===== src/rtl/cpu_ctrl_fsm.sv =====
// cpu_ctrl_fsm: multi-cycle control sequencer for the 16-bit RISC core.
// Walks fetch / PC update / decode, then the micro-step chain of each
// instruction, and decodes every datapath, PC, IR and RAM strobe from the
// current state. Memory states end either after a fixed cycle count or on a
// ready handshake, selected at elaboration time.
module cpu_ctrl_fsm #(
    parameter int MEM_WAIT      = 1,
    parameter bit MEM_HANDSHAKE = 1'b0,
    parameter int STATE_W       = 5
) (
    input  logic               clk_i,
    input  logic               reset_i,
    input  logic [2:0]         opcode_i,
    input  logic [1:0]         op_i,
    input  logic               mem_ready_i,
    output logic [1:0]         nsel_o,
    output logic [1:0]         vsel_o,
    output logic               loada_o,
    output logic               loadb_o,
    output logic               loadc_o,
    output logic               loads_o,
    output logic               write_o,
    output logic               asel_o,
    output logic               bsel_o,
    output logic               loadpc_o,
    output logic               resetpc_o,
    output logic               loadir_o,
    output logic               loadaddr_o,
    output logic               msel_o,
    output logic               mwrite_o,
    output logic               mem_req_o,
    output logic               halted_o,
    output logic               illegal_o,
    output logic [STATE_W-1:0] state_o
);

    typedef enum logic [4:0] {
        S_RESET, S_FETCH, S_LOAD_IR, S_UPDATE_PC, S_DECODE,
        S_WRITE_IMM, S_GET_B, S_GET_A, S_ALU_SH, S_ALU_C,
        S_WRITE_RD, S_ALU_S, S_ADDR_C, S_LOAD_ADDR, S_MEM_RD,
        S_WRITE_MEM, S_GET_RD, S_PASS_C, S_MEM_WR, S_HALT
    } state_t;

    // Instruction class remembered from DECODE so later shared steps can route
    typedef enum logic [2:0] {
        C_SHIFT, C_ARITH, C_CMP, C_LDR, C_STR
    } instr_t;

    localparam logic [3:0] WaitLoad = 4'(MEM_WAIT - 1);

    state_t     state_q, state_d;
    instr_t     instr_q, instr_d;
    logic [3:0] waitCnt_q, waitCnt_d;
    logic       illegal_q, illegal_d;
    logic       memState;
    logic       memDone;

    assign memState = state_q inside {S_FETCH, S_MEM_RD, S_MEM_WR};
    assign memDone  = MEM_HANDSHAKE ? mem_ready_i : (waitCnt_q == 4'd0);

    // State, class, wait counter and illegal flag; reset wins over everything
    always_ff @(posedge clk_i) begin
        if (!reset_i) begin
            state_q   <= S_RESET;
            instr_q   <= C_SHIFT;
            waitCnt_q <= 4'd0;
            illegal_q <= 1'b0;
        end else begin
            state_q   <= state_d;
            instr_q   <= instr_d;
            waitCnt_q <= waitCnt_d;
            illegal_q <= illegal_d;
        end
    end

    // Next-state sequencing; opcode/op only matter while in DECODE
    always_comb begin
        state_d   = state_q;
        instr_d   = instr_q;
        illegal_d = illegal_q;
        case (state_q)
            S_RESET:     state_d = S_FETCH;
            S_FETCH:     if (memDone) state_d = S_LOAD_IR;
            S_LOAD_IR:   state_d = S_UPDATE_PC;
            S_UPDATE_PC: state_d = S_DECODE;
            S_DECODE: begin
                casez ({opcode_i, op_i})
                    5'b110_10: state_d = S_WRITE_IMM;
                    5'b110_00, 5'b101_11: begin
                        instr_d = C_SHIFT;
                        state_d = S_GET_B;
                    end
                    5'b101_00, 5'b101_10: begin
                        instr_d = C_ARITH;
                        state_d = S_GET_B;
                    end
                    5'b101_01: begin
                        instr_d = C_CMP;
                        state_d = S_GET_B;
                    end
                    5'b011_00: begin
                        instr_d = C_LDR;
                        state_d = S_GET_A;
                    end
                    5'b100_00: begin
                        instr_d = C_STR;
                        state_d = S_GET_A;
                    end
                    5'b111_??: state_d = S_HALT;
                    default: begin
                        illegal_d = 1'b1;
                        state_d   = S_HALT;
                    end
                endcase
            end
            S_WRITE_IMM: state_d = S_FETCH;
            S_GET_B:     state_d = (instr_q == C_SHIFT) ? S_ALU_SH : S_GET_A;
            S_GET_A: begin
                case (instr_q)
                    C_CMP:        state_d = S_ALU_S;
                    C_LDR, C_STR: state_d = S_ADDR_C;
                    default:      state_d = S_ALU_C;
                endcase
            end
            S_ALU_SH:    state_d = S_WRITE_RD;
            S_ALU_C:     state_d = S_WRITE_RD;
            S_WRITE_RD:  state_d = S_FETCH;
            S_ALU_S:     state_d = S_FETCH;
            S_ADDR_C:    state_d = S_LOAD_ADDR;
            S_LOAD_ADDR: state_d = (instr_q == C_STR) ? S_GET_RD : S_MEM_RD;
            S_MEM_RD:    if (memDone) state_d = S_WRITE_MEM;
            S_WRITE_MEM: state_d = S_FETCH;
            S_GET_RD:    state_d = S_PASS_C;
            S_PASS_C:    state_d = S_MEM_WR;
            S_MEM_WR:    if (memDone) state_d = S_FETCH;
            S_HALT:      state_d = S_HALT;
            default:     state_d = S_RESET;
        endcase
    end

    // Wait counter counts down inside a memory state and reloads on entry
    always_comb begin
        waitCnt_d = waitCnt_q;
        if (memState && (waitCnt_q != 4'd0)) begin
            waitCnt_d = waitCnt_q - 4'd1;
        end
        if ((state_d != state_q) && (state_d inside {S_FETCH, S_MEM_RD, S_MEM_WR})) begin
            waitCnt_d = WaitLoad;
        end
    end

    // Moore output decode: every strobe comes from the current state alone
    always_comb begin
        nsel_o     = 2'b00;
        vsel_o     = 2'b00;
        loada_o    = 1'b0;
        loadb_o    = 1'b0;
        loadc_o    = 1'b0;
        loads_o    = 1'b0;
        write_o    = 1'b0;
        asel_o     = 1'b0;
        bsel_o     = 1'b0;
        loadpc_o   = 1'b0;
        resetpc_o  = 1'b0;
        loadir_o   = 1'b0;
        loadaddr_o = 1'b0;
        msel_o     = 1'b0;
        mwrite_o   = 1'b0;
        mem_req_o  = 1'b0;
        halted_o   = 1'b0;
        case (state_q)
            S_RESET: begin
                loadpc_o  = 1'b1;
                resetpc_o = 1'b1;
            end
            S_FETCH:     mem_req_o = 1'b1;
            S_LOAD_IR:   loadir_o  = 1'b1;
            S_UPDATE_PC: loadpc_o  = 1'b1;
            S_WRITE_IMM: begin
                vsel_o  = 2'b01;
                write_o = 1'b1;
            end
            S_GET_B: begin
                nsel_o  = 2'b10;
                loadb_o = 1'b1;
            end
            S_GET_A:     loada_o = 1'b1;
            S_ALU_SH: begin
                asel_o  = 1'b1;
                loadc_o = 1'b1;
            end
            S_ALU_C:     loadc_o = 1'b1;
            S_WRITE_RD: begin
                nsel_o  = 2'b01;
                vsel_o  = 2'b11;
                write_o = 1'b1;
            end
            S_ALU_S:     loads_o = 1'b1;
            S_ADDR_C: begin
                bsel_o  = 1'b1;
                loadc_o = 1'b1;
            end
            S_LOAD_ADDR: loadaddr_o = 1'b1;
            S_MEM_RD: begin
                msel_o    = 1'b1;
                mem_req_o = 1'b1;
            end
            S_WRITE_MEM: begin
                nsel_o  = 2'b01;
                msel_o  = 1'b1;
                write_o = 1'b1;
            end
            S_GET_RD: begin
                nsel_o  = 2'b01;
                loadb_o = 1'b1;
            end
            S_PASS_C: begin
                asel_o  = 1'b1;
                loadc_o = 1'b1;
            end
            S_MEM_WR: begin
                msel_o    = 1'b1;
                mwrite_o  = 1'b1;
                mem_req_o = 1'b1;
            end
            S_HALT:      halted_o = 1'b1;
            default: ;
        endcase
    end

    assign illegal_o = illegal_q;
    assign state_o   = STATE_W'(state_q);

endmodule


===== config.mk =====
export PLATFORM = ihp-sg13g2
export DESIGN_NAME = cpu_ctrl_fsm
export DESIGN_NICKNAME = d
export VERILOG_FILES = /design/src/rtl/cpu_ctrl_fsm.sv
export SDC_FILE = /design/constraint.sdc
export NUM_CORES = 1
export LEC_CHECK = 0
export BUFFER_PORTS_ARGS = -buffer_cell sg13g2_buf_4
export CORE_AREA = 25 25 105 108
export CTS_CLUSTER_SIZE = 6
export DETAILED_ROUTE_END_ITERATION = 10
export DIE_AREA = 0 0 130 133
export PLACE_DENSITY = 0.64
export SETUP_SLACK_MARGIN = 0.5
export SYNTH_ARGS = -nofsm -noshare
export SYNTH_HDL_FRONTEND = slang
export SYNTH_SLANG_ARGS = --single-unit

===== constraint.sdc =====
create_clock -name clk_i -period 2.5 [get_ports clk_i]
set_input_delay 0.5 -clock clk_i [delete_from_list [all_inputs] [get_ports clk_i]]
set_output_delay 0.5 -clock clk_i [all_outputs]
set_load 0.01 [all_outputs]

== Word level (Yosys, flattened, before mapping) ==
Cells that the tools add are included.
Word-level totals
  word-level logic and storage cells: 96
  register bits: 13
  input bits: 8
  output and inout port bits: 25
Operators by class
  $add $sub $neg: 1
  bitwise operators: 2
  mux-type cells: 26
  reduce and logical (&&, ||, !) cells: 28
  equal/unequal tests: 35
Operators by type and width (number)
  one-hot mux 5 bit (15 select lines): 1
  equality test 5 bit (second input constant): 12
  equality test 5 x 4 -> 1 bit (second input constant): 10
  equality test 5 x 3 -> 1 bit (second input constant): 4
  two-way mux 5 bit: 4
  OR reduction 2 bit: 9
  two-way mux 1 bit: 15
  one-hot mux 3 bit (5 select lines): 1
  one-hot mux 5 bit (3 select lines): 1
  OR reduction 3 bit: 4
  equality test 5 x 1 -> 1 bit (second input constant): 2
  equality test 5 x 2 -> 1 bit (second input constant): 2
  OR reduction 5 bit: 2
  OR reduction 9 bit: 1
  one-hot mux 2 bit (2 select lines): 2
  equality test 3 x 2 -> 1 bit (second input constant): 2
  equality test 3 bit (second input constant): 2
  one-hot mux 3 bit (2 select lines): 1
  nonzero test 3 bit: 2
  logical NOT 5 bit: 1
  != test 5 bit: 1
  nonzero test 5 bit: 1
  logical NOT 4 bit: 1
  two-way mux 4 bit: 1
  other kinds (7): 10

== Logic depth before layout (Yosys ltp) ==
Gate-level depths: netlist of the first run.
  depth after elaboration: 8
  gate-level depth with buffers: 10

== Worst setup path before layout of the first run ==
No wires, ideal clock.
  path type: input port to flip-flop
  start: in opcode_i[2]
  end: reg waitCnt_q[0]
  library setup time: 126 ps
  stages on the path: 8
  path slack: 880 ps
  required time: 2374 ps
  arrival: 1495 ps
  path buffers: 0
  path through: nor2b_1 -> nand4_1 -> a21o_1 -> nor4_2 -> nand4_1 -> mux2_1 -> a22oi_1 -> nor3_1
On the way
  cells in the longest elaborated chain, start to end: 8
  elaborated cells between the ends (all ways): 19
RTL lines
  start, declared: line 13  | input logic [2:0] opcode_i,
  equality test 5 bit / equality test 5 x 4 -> 1 bit (equally long branches): line 87  | casez ({opcode_i, op_i})
  OR reduction 5 bit (no line) / OR reduction 2 bit (equally long branches)
  one-hot mux 5 bit (3 select lines) (*): line 87
  one-hot mux 5 bit (15 select lines) (*): line 81  | case (state_q)
  equality test 5 x 1 -> 1 bit, or another cell as far along: line 147  | if ((state_d != state_q) && (state_d inside {S_FETCH, S_MEM_RD, S_MEM_WR})) begin
  nonzero test 3 bit: line 147
  logical AND 1 bit (*): line 147
  OR reduction 2 bit (no line) (*)
  end signal, assigned: line 71  | waitCnt_q <= waitCnt_d;
  end, declared: line 53  | logic [3:0] waitCnt_q, waitCnt_d;
Every way passes the cells marked *; elsewhere a longest branch is shown, timed or not.
A chain may end at the register's enable or synchronous reset.

== Final worst setup path of the first run ==
  start: reg state_q[2], in the netlist state_o[2]
  end: out mem_req_o
On the way
  cells in the longest elaborated chain, start to end: 3
  elaborated cells between the ends (all ways): 5
RTL lines
  start, declared: line 51  | state_t state_q, state_d;
  start signal, assigned: line 69  | state_q <= state_d;
  equality test 5 x 1 -> 1 bit, or another cell as far along: line 171  | case (state_q)
  OR reduction 3 bit (no line) (*)
  two-way mux 1 bit (*): line 171
  end, declared: line 31  | output logic mem_req_o,
Marked as above.

==> impl_metrics.csv, run 1 <==
group,metric,value,unit
route,vias,1659,
route,vias_per_cell,6.122,
pwr,sw_frac_of_total,0.2800,
route,drt_iter0_markers,84,
grt,grt_use_total,0.04745,
pwr,ir_drop,1.115,mV
place,gp_congestion,0.4699,
cells_and_area,num_antenna_cells,0,
critical_path,required,2000,ps
pwr,clkPwrFrac,0.157,
pwr,power_density,181.1,nW/um2
synth,synth_comb_area_leader,"simple AND/OR/NAND/NOR gates",
grt,grt_pass1_vias,1667,
critical_path,crit_type,"flip-flop to output port",
pwr,seq_power_share,0.515,
cts,insertion_delay,170,ps
grt,grt_antenna_before_repair,0,
synth,ys_warn_count,1,
floorplanning,io_pins,33,
cells_and_area,fin_util,0.5045,
timing,drv_fanout,0,
floorplanning,core_area,6287,um2
synth,synth_seq_cells,13,
route,wl_metal2,3220,um
timing,finalCritPeriodShare,0.7472,
pwr,total_leakage_power,203.7,nW
synth,synthMuxAreaShare,0.006762,
grt,grt_max_degree,9,
place,placed_area,3106,um2
floorplanning,start_util,0.4268,
cells_and_area,layout.nets,280,
timing,max_slew_margin,0.8917,
timing,rsz0062_at_grt,"no",
cts,cts_tree,"done",
cts,cts_buffer_depth,2,
cts,cts_root_buffer,"buf_4",
timing,final.setup.tns,0,ps
route,drc,0,
floorplanning,die_w,130,um
critical_path,cp-start-kind,"flip-flop",
route,firstDrtPassIters,4,
flow_run,drv_cap,0,
timing,slew_viol_final,0,
route,dr_wl_metal4,144,um
route,wl_metal3,2646,um
cts,cts.clk_slew.worst_paths,50,ps
cells_and_area,final_area,3172,um2
min_path,holdPathStages,2,
synth,synth_xor_area_frac,0.01082,
route,wl_per_cell,22.18,um
timing,final.min_clock_period,1868,ps
pwr,p_int,0.0004133,W
cells_and_area,fill_cells,417,
synth,netlist_instances,215,
cells_and_area,syn_to_final_growth,18.19,%
synth,yosysUniqueCellTypes,36,
pwr,pwr-share-comb,0.328,
floorplanning,rows,21,
cts,htree_levels,1,
timing,setup_viol,0,
timing,finalHoldViolCount,0,
route,drtAntennaViolNets,0,
floorplanning,die_y,133,um
floorplanning,dieArea,17290,um2
place,numPortBuffers,31,
synth,synth_seq_area_share,0.2374,
synth,synth_compound_area_frac,0.2135,
outcome,status,"complete, no violations",
critical_path,crit_fanout,8,
timing,tightest_slew,271.5,ps
synth,yosys.area_share.simple,0.4084,
synth,synth_area,2683,um2
grt,overflow,0,
cts,cts-buffers-inserted,3,
cts,cts_hold_buffers,0,
grt,grt_first_pass_wirelength,9936,um
timing,skew,1.173,ps
cts,clock_sinks,13,
timing,fmax,535.3,MHz
critical_path,cp-end-kind,"output port",
floorplanning,tapCellCount,0,
cells_and_area,layout-drive-gt1-share,0.1845,
synth,syn_area_per_cell,12.48,um2
min_path,hold_class,"flip-flop to flip-flop",
route,wl,6011,um
critical_path,rr_worst_depth,10,
pwr,power_switching,0.0001608,W
place,dp_hpwl,4945,um
critical_path,cp.arrival,1370,ps
## stage by stage
stage / worst slack, ps / std cells / power (W) / hold WS (ps)
after floorplan: 879.7 / 227 / 0.0004477 / 269.0
after global placement: 628.4 / 265 / 0.0004868 / 286.5
after detailed placement: 628.4 / 265 / 0.0004868 / 286.6
after CTS: 634.6 / 269 / 0.0005762 / 300.8
after global routing: 506.5 / 271 / 0.0006068 / 317.1
final: 631.9 / 271 / 0.0005743 / 295.4
## synth_stat cells (all sizes together)
master / number / area, um2
nor2b: 11 / 107.0
nor2: 32 / 232.2
o21ai: 18 / 163.3
nand3: 3 / 27.22
and3: 1 / 12.70
a22oi: 10 / 108.5
tiehi: 1 / 7.258
and2: 6 / 54.43
and4: 2 / 30.84
inv: 13 / 85.28
a21o: 4 / 50.80
nor4: 7 / 108.9
nor3: 17 / 161.5
mux2: 1 / 18.14
or2: 7 / 67.13
dlygate4sd2: 1 / 14.52
buf: 9 / 223.2
a221oi: 6 / 87.09
nand4: 4 / 43.55
nand2b: 6 / 65.32
xnor2: 2 / 29.03
nand2: 21 / 159.7
nand3b: 2 / 25.40
dfrbpq: 13 / 636.9
a21oi: 18 / 163.3
## critical path, stage by stage (launching register included)
cell and delay [ps]:
dfrbpq_1 230, buf_1 180, nor2b_2 160, nand2_1 240
inv_2 70, a22oi_1 150, inv_1 60, buf_4 100
## final cells by class
cell class	count	area (um2)	share of cell area
Multi-Input combinational cell	178	1716	0.5412
Tie cell	13	94.35	0.02975
Clock inverter	1	5.443	0.001716
Timing Repair Buffer	50	589.7	0.1859
Clock buffer	3	43.55	0.01373
Inverter	13	85.28	0.02689
Sequential cell	13	636.9	0.2008
## worst paths after layout
kind	slack, ps	to	start
max	630	mem_req_o	state_o[2]
min	300	illegal_o	illegal_o
max reg2reg	740	waitCnt_q[2]	state_o[2]
min reg2reg	300	illegal_o	illegal_o
## cells in the final DEF, fill, tap and decap left out, types with 4 or more instances in the layout
master / instances
a221oi_1: 6
dfrbpq_1: 13
nand2b_1: 4
nand2_1: 19
or2_1: 5
nor2_1: 32
and2_1: 6
a21o_1: 4
nor3_1: 16
buf_1: 18
inv_1: 12
a22oi_1: 10
a21oi_1: 18
o21ai_1: 18
nor2b_1: 9
nor4_1: 4
buf_4: 34
tiehi: 13
nand4_1: 4
## routing by layer
layer / up-vias / global-route usage / part of all wire
Metal5: - / 0 / 0
Metal3: 33 / 0.07305 / 0.44
Metal2: 754 / 0.1217 / 0.54
Metal1: 872 / - / -
Metal4: 0 / 0.001331 / 0.024
## kinds of logic (layout without fill, tap and decap cells)
logic type / after synthesis / count (layout)
compound gates: 56 / 56
xor+xnor: 2 / 2
buf+inv: 23 / 67
flops: 13 / 13
mux: 1 / 1
other cells: 1 / 13
simple gates: 119 / 119
## registers in the layout (all words and copies together) (netlist names)
signal	count
state_o	5
waitCnt_q	4
instr_q	3
illegal_o	1
## power by group through the flow
stage          Sequential (W)  Clock (W)  Combinational (W)
2_1_floorplan        0.000301          0           0.000147
5_1_grt              0.000296   0.000102           0.000208
6_report             0.000296  0.0000899           0.000188
4_1_cts              0.000296  0.0000926           0.000188
3_3_place_gp         0.000300          0           0.000187
3_5_place_dp         0.000300          0           0.000187
## timing repair
| action | CTS | global route |
|---|---|---|
| gates resized for setup | 0 | 0 |
| endpoints found under the setup margin | 0 | 2 |
| setup buffers | 0 | 2 |
(Power assumes the default switching activity.)
==> run 2: changes to the inputs <==
==> constraint.sdc (replaced) <==
create_clock -name clk_i -period 2 [get_ports clk_i]
set_input_delay 0.4 -clock clk_i [delete_from_list [all_inputs] [get_ports clk_i]]
set_output_delay 0.4 -clock clk_i [all_outputs]
set_load 0.01 [all_outputs]
==> impl_metrics.csv, run 2 (synthesis gave the netlist of run 1 again) <==
group,metric,value,unit
cells_and_area,fill_cells,385,
timing,final.setup.tns,0,ps
route,drt_iter0_markers,99,
timing,max_slew_margin,0.9168,
route,drtAntennaViolNets,0,
timing,drv_fanout,0,
critical_path,required,2050,ps
critical_path,timing.rr.end,"waitCnt_q[3]",
place,placed_area,3157,um2
critical_path,critPathBufInv,3,
flow_run,drv_cap,0,
grt,grt_pass1_vias,1689,
min_path,hold_class,"flip-flop to flip-flop",
critical_path,rr_worst_depth,10,
pwr,power_density,214.9,nW/um2
route,drc,0,
cts,cts.clk_slew.worst_paths,40,ps
floorplanning,dieArea,17290,um2
cells_and_area,num_antenna_cells,0,
timing,skew,1.199,ps
cells_and_area,syn_to_final_growth,35.77,%
place,numPortBuffers,31,
cts,htree_levels,1,
pwr,seq_power_share,0.478,
cts,cts_root_buffer,"buf_4",
place,place_ws,259.8,ps
pwr,power_switching,0.0002171,W
timing,setup_viol,0,
cts,clock_sinks,13,
cts,cts_tree,"done",
grt,grt_use_total,0.04997,
cts,cts_hold_buffers,0,
critical_path,cp_cell_sequence,"buf_8 > inv_8 > buf_2 > and2_2 > a221oi_1 > nor4_2 > nand4_1 > mux2_1 > a22oi_1 > nor3_1",
cells_and_area,final-seq-area,649.6,um2
min_path,min_from,"illegal_o",
critical_path,crit_type,"flip-flop to flip-flop",
route,vias_per_cell,5.711,
route,vias,1759,
pwr,pwr-share-comb,0.385,
min_path,holdPathStages,2,
floorplanning,tapCellCount,0,
outcome,status,"complete, no violations",
cells_and_area,largest_register_ffs,5,
timing,finalCritPeriodShare,0.7527,
grt,grt_antenna_before_repair,0,
cts,insertion_delay,170,ps
timing,finalHoldViolCount,0,
critical_path,cp_top_family,"simple AND/OR/NAND/NOR gates",
place,gp_congestion,0.4755,
pwr,clkPwrFrac,0.137,
floorplanning,rows,21,
critical_path,cp-start-kind,"flip-flop",
place,dp_hpwl,5152,um
grt,overflow,0,
cts,cts-buffers-inserted,3,
min_path,hold_path_end,"illegal_o",
pwr,sw_frac_of_total,0.2773,
grt,grt_max_degree,9,
cells_and_area,final_common_cell,"buf_4",
critical_path,cp.arrival,1560,ps
timing,slew_viol_final,0,
floorplanning,die_y,133,um
pwr,total_leakage_power,185.4,nW
pwr,p_int,0.0005656,W
floorplanning,die_w,130,um
timing,rsz0062_at_grt,"yes",
floorplanning,io_pins,33,
route,wl_per_cell,21.88,um
critical_path,max_stage_delay,240,ps
critical_path,r2r_slack,490,ps
pwr,ir_drop,1.364,mV
cts,cts_buffer_depth,2,
timing,fmax,664.3,MHz
cells_and_area,layout-drive-gt1-share,0.3117,
timing,tightest_slew,208.5,ps
cells_and_area,multi_input_area,1802,um2
grt,grt_first_pass_wirelength,10300,um
floorplanning,start_util,0.4268,
cells_and_area,final_area,3643,um2
critical_path,crit_slowest_cell,"dfrbpq_2",
critical_path,cp-end-kind,"flip-flop",
cells_and_area,fin_util,0.5795,
floorplanning,core_area,6287,um2
timing,final.min_clock_period,1505,ps
cells_and_area,layout.nets,317,
cells_and_area,layout_common_cells,"buf_4, buf_1, nor2_1",
critical_path,crit_fanout,6,
route,wl,6738,um
critical_path,reg2reg_from,"state_o[0]",
timing,worst_slack,494.7,ps
route,firstDrtPassIters,4,
run 2: cell count changes in the layout (fill, tap and decap cells not counted), moves of 5 or more:
cell / previous run / this run
nand2_1: 19 / 12
buf_2: 1 / 12
buf_1: 18 / 36
buf_4: 34 / 39
dfrbpq_1: 13 / 6
nand2_2: 2 / 9
dfrbpq_2: 0 / 7
run 2: how the worst max path moves through the flow:
stage / from / to / cells past startpoint
4_1_cts: state_o[2] / mem_req_o / 7
3_3_place_gp: opcode_i[2] / waitCnt_q[3] / 9
2_1_floorplan: opcode_i[2] / waitCnt_q[0] / 8
5_1_grt: state_o[0] / waitCnt_q[1] / 10
3_5_place_dp: opcode_i[2] / waitCnt_q[3] / 9
6_report: state_o[0] / waitCnt_q[3] / 10
run 2: final cells by class:
class | count | share of cell area
clock buffer | 3 | 0.01195
multi-input combinational | 178 | 0.4945
clock inverter | 1 | 0.001494
timing repair buffer | 87 | 0.2644
inverter | 13 | 0.02341
tie | 13 | 0.02590
sequential | 13 | 0.1783
run 2: stage by stage:
stage	cells	hold slack (ps)	power, W
floorplan	227	269.0	0.0005601
global placement	269	283.6	0.0006199
detailed placement	269	287.5	0.0006198
CTS	289	307.7	0.0007486
global route	308	328.3	0.0008259
finish	308	301.7	0.0007829
run 2: worst reg2reg max path: cells and delay by family, from the launching register on:
kind	cells	stage delay (ps)
DFF	1	240
AOI/OAI and AO/OA	2	250
and+or+nand+nor	4	550
buffers and inverters	3	210
muxes	1	140
run 2: metal layers:
layer / GRT usage / wire length [um] / vias up
Metal5: 0 / 0 / -
Metal3: 0.07566 / 2750 / 34
Metal4: 0.001331 / 193 / 0
Metal1: - / - / 950
Metal2: 0.1299 / 3794 / 775
run 2: timing repair:
item | CTS | global route
resized for setup | 18 | 30
endpoints found under the setup margin | 15 | 14
pin swaps | 10 | 17
setup buffers | 16 | 19
run 2: power groups by stage:
stage / Sequential (W) / Clock, W / Combinational [W]
after floorplan: 0.000376 / 0 / 0.000184
after global placement: 0.000380 / 0 / 0.000240
after detailed placement: 0.000380 / 0 / 0.000240
after CTS: 0.000374 / 0.000111 / 0.000264
after global routing: 0.000375 / 0.000121 / 0.000330
final: 0.000374 / 0.000107 / 0.000302
==> run 3: changes to the inputs <==
--- a/config.mk
+++ b/config.mk
@@ -5,12 +5,13 @@
 export SDC_FILE = /design/constraint.sdc
 export NUM_CORES = 1
 export LEC_CHECK = 0
+export ABC_AREA = 1
 export BUFFER_PORTS_ARGS = -buffer_cell sg13g2_buf_4
-export CORE_AREA = 25 25 105 108
+export CORE_AREA = 25 25 100 103
 export CTS_CLUSTER_SIZE = 6
 export DETAILED_ROUTE_END_ITERATION = 10
-export DIE_AREA = 0 0 130 133
-export PLACE_DENSITY = 0.64
+export DIE_AREA = 0 0 125 128
+export PLACE_DENSITY = 0.66
 export SETUP_SLACK_MARGIN = 0.5
 export SYNTH_ARGS = -nofsm -noshare
 export SYNTH_HDL_FRONTEND = slang
==> constraint.sdc (replaced) <==
create_clock -name clk_i -period 1.5 [get_ports clk_i]
set_input_delay 0.3 -clock clk_i [delete_from_list [all_inputs] [get_ports clk_i]]
set_output_delay 0.3 -clock clk_i [all_outputs]
set_load 0.01 [all_outputs]
==> impl_metrics.csv, run 3 <==
group,metric,value,unit
place,post-place-cells,289,
synth,yosysUniqueCellTypes,20,
critical_path,rr_worst_depth,13,
floorplanning,tapCellCount,0,
place,gp_congestion,0.5261,
pwr,pwr-share-comb,0.364,
synth,synth_commonest_cells,"nand2_1, nor2_1, inv_1",
route,vias_per_cell,5.246,
grt,grt_antenna_before_repair,0,
floorplanning,io_pins,33,
timing,final.min_clock_period,1434,ps
synth,synth_seq_cells,13,
critical_path,r2r_slack,70,ps
timing,final.setup.tns,0,ps
critical_path,cp-end-kind,"flip-flop",
cells_and_area,num_antenna_cells,0,
grt,grt_max_degree,8,
timing,tightest_slew,201.1,ps
timing,max_slew_margin,0.9198,
route,drc,0,
timing,skew,4.828,ps
cells_and_area,layout.nets,342,
timing,slew_viol_final,0,
critical_path,crit_fanout,5,
timing,drv_fanout,0,
critical_path,cp.arrival,1480,ps
cells_and_area,fin_cells,333,
pwr,total_leakage_power,144.0,nW
critical_path,crit_type,"flip-flop to flip-flop",
grt,grt_use_total,0.05136,
grt,grt_pass1_vias,1649,
critical_path,reg2reg_from,"state_o[2]",
pwr,power_switching,0.0002827,W
min_path,hold_path_end,"instr_q[1]",
synth,synthTopCellsByArea,"dfrbpq_1, nand2_1, nor2_1",
cts,cts.clk_slew.worst_paths,50,ps
grt,grt_first_pass_wirelength,9432,um
floorplanning,die_y,128,um
cells_and_area,largest_register_ffs,5,
timing,rsz0062_at_grt,"yes",
critical_path,cp-start-kind,"flip-flop",
floorplanning,dieArea,16000,um2
cts,cts_hold_buffers,0,
cts,cts_buffer_depth,2,
cells_and_area,syn_to_final_growth,59.52,%
floorplanning,die_w,125,um
cts,clock_sinks,13,
place,dp_hpwl,4818,um
critical_path,required,1550,ps
synth,synth_top_area_share,0.2651,
synth,synth_seq_area_share,0.2651,
floorplanning,start_util,0.4271,
cts,insertion_delay,180,ps
flow_run,drv_cap,0,
min_path,hold_class,"input pin to flip-flop",
pwr,clkPwrFrac,0.149,
timing,whs,293.7,ps
route,drtAntennaViolNets,0,
route,firstDrtPassIters,4,
timing,finalCritPeriodShare,0.9558,
route,drt_iter0_markers,66,
critical_path,timing.rr.end,"waitCnt_q[1]",
synth,synth.largest_area_cell,"dfrbpq_1",
pwr,p_int,0.0007456,W
timing,finalHoldViolCount,0,
synth,syn_area_per_cell,10.35,um2
timing,setup_viol,0,
place,numPortBuffers,31,
cells_and_area,final_common_cell,"nand2_1",
pwr,seq_power_share,0.487,
synth,ys_warn_count,1,
min_path,holdPathStages,3,
floorplanning,rows,20,
pwr,sw_frac_of_total,0.2749,
route,vias,1747,
cts,cts_root_buffer,"buf_4",
cts,htree_levels,1,
grt,overflow,0,
cts,cts-buffers-inserted,3,
pwr,power_density,268.4,nW/um2
route,wl,6397,um
floorplanning,core_area,5625,um2
cts,cts_tree,"done",
outcome,status,"complete, no violations",
route,wl_per_cell,19.21,um
cells_and_area,layout_common_cells,"nand2_1, buf_1, nand2_2",
synth,synth_area,2402,um2
synth,synthFlopType,"dfrbpq_1",
timing,fmax,697.5,MHz
synth,netlist_instances,232,
synth,yosysMostFrequentCell,"nand2_1",
pwr,ir_drop,3.539,mV
min_path,min_from,"reset_i",
cells_and_area,layout-drive-gt1-share,0.4084,
run 3: cell count changes after synthesis, sizes merged, moves of 9 or more:
cell,delta
nand2,+45
inv,+21
nor2,+16
buf,-9
nand3,+21
a22oi,-10
o21ai,-10
run 3: power by group through the flow:
stage                     logic (W)  registers [W]  clock network [W]
after CTS                  0.000304       0.000499           0.000160
final                      0.000374       0.000500           0.000153
after floorplan            0.000152       0.000505                  0
after global routing       0.000409       0.000501           0.000174
after global placement     0.000262       0.000504                  0
after detailed placement   0.000262       0.000504                  0
run 3: final cells by class:
type                            instances  area [um2]
Multi-Input combinational cell        184        1733
Clock inverter                          1       5.443
Sequential cell                        13       645.9
Fill cell                             309        1793
Timing Repair Buffer                   85        1083
Tie cell                               13       94.35
Clock buffer                            3       43.55
Inverter                               34       226.8
run 3: per-layer routing:
| metal | up-vias | global-route usage | wire length (um) | part of all wire |
|---|---|---|---|---|
| Metal3 | 50 | 0.08309 | 2823 | 0.44 |
| Metal1 | 930 | - | - | - |
| Metal4 | 0 | 0 | 365 | 0.057 |
| Metal2 | 767 | 0.1281 | 3208 | 0.50 |
| Metal5 | - | 0 | 0 | 0 |
run 3: logic make-up (layout without fill, tap and decap cells):
group	after synthesis	after routing	share of synthesized area
other	1	13	0.003021
buffers and inverters	34	123	0.08459
XOR/XNOR	2	2	0.01208
flip-flops	13	13	0.2651
AND/OR/NAND/NOR	164	164	0.5672
AO/OA/AOI/OAI	18	18	0.06798
run 3: worst max path at each step:
| stage | cells past startpoint | startpoint | to | slack (ps) |
|---|---|---|---|---|
| after global placement | 14 | opcode_i[1] | waitCnt_q[1] | 40 |
| after floorplan | 13 | state_o[4] | waitCnt_q[0] | 240 |
| after global routing | 14 | state_o[2] | waitCnt_q[1] | -80 |
| final | 13 | state_o[2] | waitCnt_q[1] | 70 |
| after CTS | 15 | state_o[4] | waitCnt_q[1] | 90 |
| after detailed placement | 14 | opcode_i[1] | waitCnt_q[1] | -7 |
run 3: repair_timing:
action | CTS | global route
endpoints found under the setup margin | 32 | 33
resized for setup | 36 | 53
pin swaps | 19 | 15
setup buffers | 25 | 15
run 3: worst max-delay path: stages (launching register included):
cell and delay [ps]:
dfrbpq_2 240, nand3_1 210, buf_2 150, nor2_2 90
a21oi_1 100, nand2_1 60, nor2_1 40, nand3_1 40
nand2_1 60, nor2_1 70, nand2_1 70, nand2_2 40
nand2_2 70, nor2b_1 70
run 3: through the flow:
step / area [um2] / setup slack (ps) / util / total power [W]
final: 3832 / 66.37 / 0.6813 / 0.001028
after global routing: 3832 / -76.35 / 0.6813 / 0.001084
after CTS: 3471 / 85.46 / 0.6171 / 0.0009630
after detailed placement: 3065 / -6.822 / 0.5448 / 0.0007657
after global placement: 3065 / 41.69 / 0.5448 / 0.0007657
after floorplan: 2511 / 244.2 / - / 0.0006570
